==> config.mk <==
export PLATFORM = asap7
export DESIGN_NAME = id_ex_reg
export DESIGN_NICKNAME = d
export VERILOG_FILES = /design/src/rtl/id_ex_reg.sv
export SDC_FILE = /design/constraint.sdc
export NUM_CORES = 1
export LEC_CHECK = 0
export BUFFER_PORTS_ARGS = -buffer_cell BUFx4_ASAP7_75t_R
export CORE_MARGIN = 1
export CORE_UTILIZATION = 45
export CORNER = BC
export CTS_BUF_LIST = BUFx8_ASAP7_75t_R
export CTS_CLUSTER_DIAMETER = 50
export DETAILED_ROUTE_END_ITERATION = 8
export GPL_ROUTABILITY_DRIVEN = 0
export GPL_TIMING_DRIVEN = 0
export PLACE_DENSITY_LB_ADDON = 0.12
export SYNTH_ARGS = -nofsm -noshare
export SYNTH_HDL_FRONTEND = slang
export SYNTH_SLANG_ARGS = --single-unit
==> constraint.sdc <==
# times in ps, capacitances in fF
create_clock -name clk -period 440 [get_ports clk]
set_input_delay 88 -clock clk [delete_from_list [all_inputs] [get_ports clk]]
set_output_delay 88 -clock clk [all_outputs]
set_load 2 [all_outputs]
==> src/rtl/id_ex_reg.sv <==
// ID/EX pipeline register: flush > hold > load-use bubble > capture > idle bubble.
// Define ID_EX_PERF_CNT_EN to build the bubble/flush/hold performance counters.

`ifndef XLEN
`define XLEN 32
`endif
`ifndef XREG_ADDRWIDTH
`define XREG_ADDRWIDTH 5
`endif
`ifndef NO_LOAD
`define NO_LOAD 5'd0
`endif
`ifndef FALSE
`define FALSE 1'b0
`endif
`ifndef ZERO_32BIT
`define ZERO_32BIT 32'h0000_0000
`endif

module id_ex_reg #(
    parameter int ALU_OP_W = 6,
    parameter int CNT_W    = 32
) (
    input  logic                       clk,
    input  logic                       rst,
    input  logic                       id_valid,
    input  logic [`XLEN-1:0]           rs1_data_id,
    input  logic [`XLEN-1:0]           rs2_data_id,
    input  logic [`XLEN-1:0]           imm_id,
    input  logic [`XLEN-1:0]           pc_id,
    input  logic [ALU_OP_W-1:0]        alu_op_id,
    input  logic                       rd_en_id,
    input  logic [`XREG_ADDRWIDTH-1:0] rd_addr_id,
    input  logic [4:0]                 load_flag_id,
    input  logic                       load_hazerd_stall,
    input  logic                       flush_ex,
    input  logic                       ex_ready,
    input  logic                       perf_clr,
    output logic                       id_ready,
    output logic                       ex_valid,
    output logic [`XLEN-1:0]           rs1_ex,
    output logic [`XLEN-1:0]           rs2_ex,
    output logic [`XLEN-1:0]           imm_ex,
    output logic [`XLEN-1:0]           pc_ex,
    output logic [ALU_OP_W-1:0]        alu_op_ex,
    output logic                       rd_en_ex,
    output logic [`XREG_ADDRWIDTH-1:0] rd_addr_ex,
    output logic [4:0]                 load_flag_ex,
    output logic [CNT_W-1:0]           bubble_cnt,
    output logic [CNT_W-1:0]           flush_cnt,
    output logic [CNT_W-1:0]           hold_cnt
);

    typedef enum logic [2:0] {
        ACT_FLUSH,
        ACT_HOLD,
        ACT_BUBBLE,
        ACT_CAPTURE,
        ACT_IDLE
    } action_e;

    action_e action;

    assign id_ready = ex_ready & ~load_hazerd_stall;

    always_comb begin
        action = ACT_IDLE;
        if (flush_ex)
            action = ACT_FLUSH;
        else if (!ex_ready)
            action = ACT_HOLD;
        else if (load_hazerd_stall)
            action = ACT_BUBBLE;
        else if (id_valid)
            action = ACT_CAPTURE;
    end

    // Flush, load-use and idle cycles all load the same empty bubble.
    always_ff @(posedge clk or posedge rst) begin
        if (rst) begin
            ex_valid     <= 1'b0;
            rs1_ex       <= '0;
            rs2_ex       <= '0;
            imm_ex       <= '0;
            pc_ex        <= '0;
            alu_op_ex    <= '0;
            rd_en_ex     <= `FALSE;
            rd_addr_ex   <= '0;
            load_flag_ex <= `NO_LOAD;
        end else begin
            case (action)
                ACT_HOLD: begin
                end
                ACT_CAPTURE: begin
                    ex_valid     <= 1'b1;
                    rs1_ex       <= rs1_data_id;
                    rs2_ex       <= rs2_data_id;
                    imm_ex       <= imm_id;
                    pc_ex        <= pc_id;
                    alu_op_ex    <= alu_op_id;
                    rd_en_ex     <= rd_en_id & (rd_addr_id != '0);
                    rd_addr_ex   <= rd_addr_id;
                    load_flag_ex <= load_flag_id;
                end
                default: begin
                    ex_valid     <= 1'b0;
                    rs1_ex       <= '0;
                    rs2_ex       <= '0;
                    imm_ex       <= '0;
                    pc_ex        <= '0;
                    alu_op_ex    <= '0;
                    rd_en_ex     <= `FALSE;
                    rd_addr_ex   <= '0;
                    load_flag_ex <= `NO_LOAD;
                end
            endcase
        end
    end

`ifdef ID_EX_PERF_CNT_EN
    localparam logic [CNT_W-1:0] CNT_ONE = {{(CNT_W-1){1'b0}}, 1'b1};

    logic [CNT_W-1:0] bubble_q;
    logic [CNT_W-1:0] flush_q;
    logic [CNT_W-1:0] hold_q;

    // Saturating event counters; only load-use bubbles count, not idle ones.
    always_ff @(posedge clk or posedge rst) begin
        if (rst) begin
            bubble_q <= '0;
            flush_q  <= '0;
            hold_q   <= '0;
        end else if (perf_clr) begin
            bubble_q <= '0;
            flush_q  <= '0;
            hold_q   <= '0;
        end else begin
            if (action == ACT_BUBBLE && bubble_q != '1)
                bubble_q <= bubble_q + CNT_ONE;
            if (action == ACT_FLUSH && flush_q != '1)
                flush_q <= flush_q + CNT_ONE;
            if (action == ACT_HOLD && hold_q != '1)
                hold_q <= hold_q + CNT_ONE;
        end
    end

    assign bubble_cnt = bubble_q;
    assign flush_cnt  = flush_q;
    assign hold_cnt   = hold_q;
`else
    logic perf_clr_unused;

    assign perf_clr_unused = perf_clr;
    assign bubble_cnt      = '0;
    assign flush_cnt       = '0;
    assign hold_cnt        = '0;
`endif

endmodule

==> impl_metrics.toml, run 1 <==
[outcome]
run_status = "finished, final reports clean"

[detailed_routing]
wire_per_inst_um = 1.86
drc = 0
drtPass1Iterations = 3
wl_m4_um = 381
antenna_left = 0
route.vias.total = 6988
routed-wl-m3_um = 944
initialDrtViolationCount = 140
viasPerCell = 5.58
m2_length_um = 729
routed_wl_mm = 2.33

[critical_path]
timing.rr.start = "rs1_ex[20]"
crit_start = "load_hazerd_stall"
cpMaxStageDelayCell = "BUFx4"
path_cells = "BUFx4 -> INVx1 -> AND2x2 -> BUFx4"
cp_top_family = "buffers and inverters"
slowest_delay_ps = 18
cp-start-kind = "input port"
path_class = "in2out"
crit_fanout = 2
worst_ep_required_time_ps = 352
cp_common_cell = "BUFx4"
crit_buf_inv = 3
worst_setup_path_end_kind = "primary output"
arrival_ps = 143

[cells_and_area]
area_delta_synth_final_pct = 51.9
drive_above_1_share_pct = 52.4
final_area_sq_um = 143
nNetsFinal = 1285
n_antenna_cell = 0

[clock_tree]
clk_latency_ps = 47
ctsResizeCount = 0
clk_pin_slew_worst_paths_ps = 12
cts_buffers = 17
postCtsSetupBuffers = 0
clock_path_buffers = 2
cts_sinks = 146
cts_root_buf = "BUFx8"
htreeDepth = 4
tritoncts = "built"
ctsHoldBuffers = 0

[power_and_ir_drop]
p_int_mw = 0.599
power.switching_mw = 0.283
max-vdd-ir-drop_v = 0.00277
power_density_mw_per_mm2 = 6170
pwr-share-seq_pct = 34.7
leakagePower_nw = 74.1
p_sw_share_pct = 32.1
pwr-share-clk_pct = 45.2
p_comb_share_pct = 20.1

[floorplan]
coreArea_sq_um = 206
start_util_pct = 45.6
ios = 395
die_x_um = 16.5
core.rowCount = 53
die_h_um = 16.5
dieArea_sq_um = 271

[logic_synthesis]
ys_types = 16
synthCells = 575
synth.most_common_cell = "INVx1"
avgSynthCellArea_sq_um = 0.164
yosys_warnings = 1
yosys-top-cells-area = "DFFASRHQNx1 59%, AO22x2 22%, BUFx2 8.7%"
synth_top_area_cell = "DFFASRHQNx1"
synth_seq_cells = 146
yosysTopAreaCellShare_pct = 58.8
ys_seq_area_share_pct = 58.8
ys.flop_type = "DFFASRHQNx1"
yosys-top-cells-count = "148 x INVx1, 146 x DFFASRHQNx1, 139 x AO22x2"
netlist_area_sq_um = 94.1
async_reset_ff_share_pct = 100

[placed_design]
placement.io_buffers = 297
place_area_sq_um = 139
dp_hpwl_mm = 1.90

[global_routing]
grt_max_degree = 60
grt_usage_pct = 10.4
grt_pass1_wl_mm = 3.49
grt_overflow = 0
grt_pass1_vias = 6764

[run]
cap_viol_max_count = 0

[timing]
final.period_utilization_pct = 52.5
hold_violations = 0
fmax_ghz = 4.33
tightest_slew_ps = 115
setup_viol = 0
slew_violations = 0
period_needed_ps = 231
rsz0062_at_grt = "false"
tns_ps = 0
maxSlewHeadroom_pct = 64.0
skew_ps = 0

[worst_hold_path]
hold_class = "reg2reg"
hold_start = "rs2_ex[19]"
[worst register-to-register path: stages (launching register included)]
cell and delay (ps):
DFFASRHQNx1 41, INVx1 11, AO22x2 17
[layout make-up]
cell class / instances / area [sq um]
Tie cell: 242 / 10.6
Fill cell: 1079 / 63.4
Buffer: 128 / 10.6
Clock buffer: 18 / 3.15
Sequential cell: 146 / 55.3
Clock inverter: 14 / 1.09
Tap cell: 106 / 3.09
Timing Repair Buffer: 299 / 31.0
Inverter: 149 / 6.56
Multi-Input combinational cell: 150 / 21.5
[cells by family after synthesis]
| kind of cell | synth area share (%) |
|---|---|
| buffers and inverters | 18.2 |
| DFF | 58.8 |
| and+or+nand+nor | 0.434 |
| AOI/OAI and AO/OA | 22.4 |
| other | 0.0930 |
[layer usage]
layer	share of wire, %	vias up	GRT usage [%]
M7	0	-	0
M6	0	0	0
M5	12	0	7.11
M4	16	245	6.72
M3	40	581	17.5
M2	31	3534	21.4
M1	-	2628	-
[power by group through the flow]
| stage | registers (mW) | logic, mW | clock network, mW |
|---|---|---|---|
| after CTS | 0.306 | 0.176 | 0.403 |
| after global routing | 0.306 | 0.186 | 0.419 |
| after floorplan | 0.313 | 0.0960 | 0 |
| final | 0.306 | 0.177 | 0.399 |
| after detailed placement | 0.313 | 0.176 | 0 |
| after global placement | 0.314 | 0.173 | 0 |
[layout by cell type, fill, tap and decap left out, drive strengths merged]
master     Yosys  routed
BUF          128     445
AND4           1       1
TIEHI          1     146
AO21           1       1
NOR2           1       1
INV          149     163
TIELO          1      96
AO32           1       1
DFFASRHQN    146     146
AND2           1       1
AO22         144     144
OR5            1       1
[worst paths after layout]
| kind | cells after the start | end | slack [ps] |
|---|---|---|---|
| max in group asynchronous | 3 | pc_ex[29] | 284 |
| hold / removal | 2 | rs2_ex[19] | 46 |
| hold reg to reg | 2 | rs2_ex[19] | 46 |
| min in group asynchronous | 2 | rs1_ex[23] | 66 |
| setup / recovery | 4 | id_ready | 209 |
| setup reg to reg | 2 | rs1_ex[20] | 358 |
[metrics by stage]
| step | setup WS [ps] | util [%] | power [mW] | std cells | hold WS, ps |
|---|---|---|---|---|---|
| CTS | 209 | 69.3 | 0.886 | 1252 | 46.2 |
| global placement | -9.96 | 66.9 | 0.486 | 1218 | 45.6 |
| detailed placement | 209 | 67.2 | 0.489 | 1220 | 45.7 |
| finish | 209 | 69.3 | 0.882 | 1252 | 46.1 |
| global route | 207 | 69.3 | 0.911 | 1252 | 47.3 |
| floorplan | 78.9 | - | 0.409 | 815 | 51.2 |
[sequential cells by signal (all words and copies together), names as in the netlist]
| register | flops |
|---|---|
| rs2_ex | 32 |
| pc_ex | 32 |
| imm_ex | 32 |
| rd_addr_ex | 5 |
| rs1_ex | 32 |
| load_flag_ex | 5 |
| alu_op_ex | 6 |
| rd_en_ex | 1 |
| ex_valid | 1 |
No activity file was read; power rests on OpenSTA's default activity.
==> run 2, diff against run 1 <==
--- a/config.mk
+++ b/config.mk
@@ -7,7 +7,7 @@
 export LEC_CHECK = 0
 export BUFFER_PORTS_ARGS = -buffer_cell BUFx4_ASAP7_75t_R
 export CORE_MARGIN = 1
-export CORE_UTILIZATION = 45
+export CORE_UTILIZATION = 43
 export CORNER = BC
 export CTS_BUF_LIST = BUFx8_ASAP7_75t_R
 export CTS_CLUSTER_DIAMETER = 50
==> constraint.sdc (replaced) <==
# times in ps, capacitances in fF
create_clock -name clk -period 200 [get_ports clk]
set_input_delay 40 -clock clk [delete_from_list [all_inputs] [get_ports clk]]
set_output_delay 40 -clock clk [all_outputs]
set_load 2 [all_outputs]
==> impl_metrics.toml, run 2 (synthesis gave the netlist of run 1 again) <==
[power_and_ir_drop]
p_int_mw = 1.30
max-vdd-ir-drop_v = 0.00603
leakagePower_nw = 74.0
power_density_mw_per_mm2 = 13400
p_sw_share_pct = 32.4
pwr-share-clk_pct = 44.6
p_comb_share_pct = 20.3
power.switching_mw = 0.622
power_mw = 1.92
pwr-share-seq_pct = 35.1

[critical_path]
worst_ep_required_time_ps = 160
arrival_ps = 119
cp-start-kind = "register"
crit_fanout = 2
path_class = "reg2out"
worst_setup_path_end_kind = "primary output"
reg2reg_depth = 2

[timing]
setup_viol = 0
rsz0062_at_grt = "false"
hold_violations = 0
slew_violations = 0
tns_ps = 0
maxSlewHeadroom_pct = 70.8
period_needed_ps = 159
skew_ps = 0
final.period_utilization_pct = 79.7
tightest_slew_ps = 93.3
fmax_ghz = 6.27

[run]
cap_viol_max_count = 0

[floorplan]
ios = 395
die_x_um = 16.8
start_util_pct = 43.8
die_h_um = 16.8
dieArea_sq_um = 282
coreArea_sq_um = 215
core.rowCount = 54

[cells_and_area]
n_antenna_cell = 0
drive_above_1_share_pct = 52.3
mostFrequentLayoutCells = "297 x BUFx4, 149 x INVx1, 146 x DFFASRHQNx1, 146 x TIEHIx1, 139 x AO22x2"
final_common_cell = "BUFx4"
nNetsFinal = 1285
fin_cells = 1253
fin_util_pct = 66.5
final_area_sq_um = 143
area_delta_synth_final_pct = 52.0

[clock_tree]
clock_path_buffers = 2
ctsResizeCount = 0
htreeDepth = 4
clk_latency_ps = 46
ctsHoldBuffers = 0
clk_pin_slew_worst_paths_ps = 14
tritoncts = "built"
cts_buffers = 17
cts_root_buf = "BUFx8"
cts_sinks = 146
postCtsSetupBuffers = 0

[detailed_routing]
routed_wl_mm = 2.33
wl_m4_um = 385
routed-wl-m3_um = 937
m2_length_um = 751
drtPass1Iterations = 4
drc = 0
initialDrtViolationCount = 91
wire_per_inst_um = 1.86
route.vias.total = 7015
antenna_left = 0
viasPerCell = 5.60

[placed_design]
placement.io_buffers = 297
dp_hpwl_mm = 1.90
placed_cells = 1222
place_area_sq_um = 139

[worst_hold_path]
hold_class = "in2reg"
min_path_cells = 2

[global_routing]
grt_pass1_wl_mm = 3.50
grt_pass1_vias = 6678
grt_max_degree = 62
grt_usage_pct = 9.91
grt_overflow = 0

[outcome]
run_status = "finished, final reports clean"
[run 2: area by class of cell]
class                   count  area [sq um]
plain buffers             128          10.6
well taps                 108          3.15
multi-input cells         150          21.5
clock inverters            14          1.31
tie cells                 242          10.6
repair buffers            299          31.0
inverters                 149          6.56
clock buffers              17          2.97
flip-flops and latches    146          55.3
fillers                  1133          71.9
[run 2: worst max-delay path, stage by stage, from the launching register on]
cell and delay [ps]:
DFFASRHQNx1 40, INVx1 11, BUFx4 20
[run 2: per-layer routing]
metal,GRT usage (%),part of all wire (%),vias up
M1,-,-,2627
M2,20.0,32,3540
M3,16.3,40,597
M4,7.13,17,247
M5,6.68,11,4
M6,0,0,0
M7,0,0,-
[run 2: power groups by stage]
| stage | sequential (mW) | clock, mW | combinational [mW] |
|---|---|---|---|
| floorplan | 0.689 | 0 | 0.211 |
| global placement | 0.689 | 0 | 0.380 |
| detailed placement | 0.689 | 0 | 0.387 |
| CTS | 0.674 | 0.870 | 0.387 |
| global route | 0.674 | 0.900 | 0.408 |
| finish | 0.674 | 0.855 | 0.389 |
[run 2: path summary, 6_finish.rpt]
check                                        to  slack (ps)       start
worst max-delay path                   pc_ex[0]          41    pc_ex[0]
worst min-delay path                  imm_ex[6]           9   imm_id[6]
worst max register to register         pc_ex[0]         119    pc_ex[0]
worst min register to register       rs2_ex[23]          46  rs2_ex[23]
max in group asynchronous             pc_ex[24]          88         rst
min in group asynchronous       load_flag_ex[4]          12         rst
[run 2: stage by stage]
| stage | hold slack [ps] | setup slack, ps |
|---|---|---|
| floorplan | 43.4 | 28.5 |
| global placement | 45.6 | -36.2 |
| detailed placement | 45.7 | 32.2 |
| CTS | 7.88 | 39.0 |
| global route | 5.88 | 34.4 |
| finish | 9.42 | 40.6 |
==> run 3, diff against run 2 <==
--- a/config.mk
+++ b/config.mk
@@ -5,9 +5,10 @@
 export SDC_FILE = /design/constraint.sdc
 export NUM_CORES = 1
 export LEC_CHECK = 0
+export ABC_AREA = 1
 export BUFFER_PORTS_ARGS = -buffer_cell BUFx4_ASAP7_75t_R
 export CORE_MARGIN = 1
-export CORE_UTILIZATION = 43
+export CORE_UTILIZATION = 45
 export CORNER = BC
 export CTS_BUF_LIST = BUFx8_ASAP7_75t_R
 export CTS_CLUSTER_DIAMETER = 50
==> constraint.sdc (replaced) <==
# times in ps, capacitances in fF
create_clock -name clk -period 155 [get_ports clk]
set_input_delay 31 -clock clk [delete_from_list [all_inputs] [get_ports clk]]
set_output_delay 31 -clock clk [all_outputs]
set_load 2 [all_outputs]
==> impl_metrics.toml, run 3 <==
[clock_tree]
cts_sinks = 146
tritoncts = "built"
cts_buffers = 17
cts_root_buf = "BUFx8"
clk_pin_slew_worst_paths_ps = 14
htreeDepth = 4
clock_path_buffers = 2
clk_latency_ps = 48

[power_and_ir_drop]
pwr-share-seq_pct = 32.4
max-vdd-ir-drop_v = 0.00614
power_density_mw_per_mm2 = 15900
leakagePower_nw = 94.7
power.switching_mw = 0.934
p_int_mw = 1.79
power_mw = 2.73
p_comb_share_pct = 25.8
pwr-share-clk_pct = 41.8
p_sw_share_pct = 34.2

[timing]
slew_violations = 0
rsz0062_at_grt = "true"
fin_hold_ws_ps = 1.87
skew_ps = 0
final.period_utilization_pct = 98.7
setup_viol = 0
hold_violations = 0
period_needed_ps = 153
setup_ws_ps = 1.97
tightest_slew_ps = 110
maxSlewHeadroom_pct = 65.8
tns_ps = 0
fmax_ghz = 6.53

[placed_design]
place_area_sq_um = 146
placement.io_buffers = 297
dp_hpwl_mm = 1.93
place_worst_setup_slack_ps = -28.2
placed_cells = 1373

[cells_and_area]
nFillCells = 1061
n_antenna_cell = 0
sequential_cell_area_sq_um = 55.3
final_common_cell = "INVx1"
final_area_sq_um = 172
fin_cells = 1663
drive_above_1_share_pct = 46.3
mostFrequentLayoutCells = "292 x INVx1, 250 x BUFx2, 222 x BUFx4"
multiInputGateArea_sq_um = 22.3
fin_util_pct = 77.5
nNetsFinal = 1693
area_delta_synth_final_pct = 69.8

[logic_synthesis]
avgSynthCellArea_sq_um = 0.140
synthCells = 724
yosysTopAreaCellShare_pct = 54.8
async_reset_ff_share_pct = 100
synth.most_common_cell = "INVx1"
yosys-top-cells-count = "293 x INVx1, 146 x DFFASRHQNx1, 144 x OAI22x1"
yosys-top-cells-area = "DFFASRHQNx1 55%, OAI22x1 21%, INVx1 13%"
netlist_area_sq_um = 101
yosys_warnings = 1
ys.flop_type = "DFFASRHQNx1"
ys_types = 16
ys_seq_area_share_pct = 54.8
synth_top_area_cell = "DFFASRHQNx1"
synth_seq_cells = 146

[detailed_routing]
initialDrtViolationCount = 152
m2_length_um = 881
routed-wl-m3_mm = 1.30
antenna_left = 0
drc = 0
top_layer = "M5"
wire_per_inst_um = 1.69
routed_wl_mm = 2.81
wl_m4_um = 420
drtPass1Iterations = 4
viasPerCell = 5.42
route.vias.total = 9010

[critical_path]
worst_ep_required_time_ps = 124
arrival_ps = 122
cpMaxStageDelayCell = "DFFASRHQNx1"
slowest_delay_ps = 44
path_class = "reg2out"
cp-start-kind = "register"
crit_fanout = 2
path_cells = "INVx1 -> BUFx4"
worst_setup_path_end_kind = "primary output"

[floorplan]
start_util_pct = 45.6
die_x_um = 17.0
ios = 395
coreArea_sq_um = 221
dieArea_sq_um = 288
core.rowCount = 55
die_h_um = 17.0

[global_routing]
grt_max_degree = 61
grt_pass1_wl_mm = 3.94
grt_usage_pct = 10.7
grt_pass1_vias = 7854
grt_overflow = 0

[worst_hold_path]
hold_class = "in2reg"

[run]
cap_viol_max_count = 0

[outcome]
run_status = "finished, final reports clean"
-- run 3: cell count changes after synthesis, sizes merged --
cell,change
AND2,-1
AND4,-1
AO21,-1
AO22,-144
AO32,-1
BUF,-2
INV,+145
NAND2,+4
NAND3,+1
NOR2,+4
OAI21,+2
OAI22,+144
OR5,-1
-- run 3: timing repair --
item	4_1_cts	5_1_grt
hold endpoints to repair	141	5
setup endpoints to repair	16	135
setup buffers	10	105
gates resized for setup	6	69
cloned	0	0
hold buffers	141	3
-- run 3: final timing paths --
check / end / from / cells past startpoint / slack, ps
worst max-delay path: rs1_ex[3] / rs1_ex[3] / 2 / 2
worst min-delay path: rd_addr_ex[4] / rd_addr_id[4] / 3 / 2
worst max register to register: rd_addr_ex[0] / rd_addr_ex[0] / 3 / 59
worst min register to register: ex_valid / ex_valid / 1 / 38
max in group asynchronous: rd_addr_ex[0] / rst / 4 / 68
min in group asynchronous: pc_ex[9] / rst / 3 / 14
-- run 3: cells by family (layout without fill, tap and decap cells) --
kind of cell | after synthesis | after routing | synth area share (%)
other cells | 2 | 242 | 0.0866
buf+inv | 420 | 1009 | 23.1
compound gates | 146 | 146 | 21.0
flops | 146 | 146 | 54.8
simple gates | 10 | 10 | 1.05
-- run 3: worst max-delay path: cells and delay by family (launching register included) --
family,cells,cell delay (ps)
buffers and inverters,2,28
DFF,1,44
-- run 3: area by class of cell --
class	count	area share [%]
Inverter	294	7.52
Buffer	126	6.07
Sequential cell	146	32.3
Clock buffer	18	1.84
Tie cell	242	6.17
Multi-Input combinational cell	156	13.0
Tap cell	110	1.87
Timing Repair Buffer	558	30.7
Clock inverter	13	0.612
-- run 3: power groups by stage --
stage	registers, mW	clock network [mW]	logic, mW
2_1_floorplan	0.904	0	0.331
3_3_place_gp	0.907	0	0.554
3_5_place_dp	0.906	0	0.563
4_1_cts	0.887	1.15	0.650
5_1_grt	0.883	1.19	0.735
6_report	0.883	1.14	0.704
-- run 3: routing by layer --
layer / global-route usage [%] / vias to the layer above
M3: 19.4 / 774
M1: - / 3443
M7: 0 / -
M4: 6.01 / 231
M5: 4.96 / 0
M6: 0 / 0
M2: 23.0 / 4562
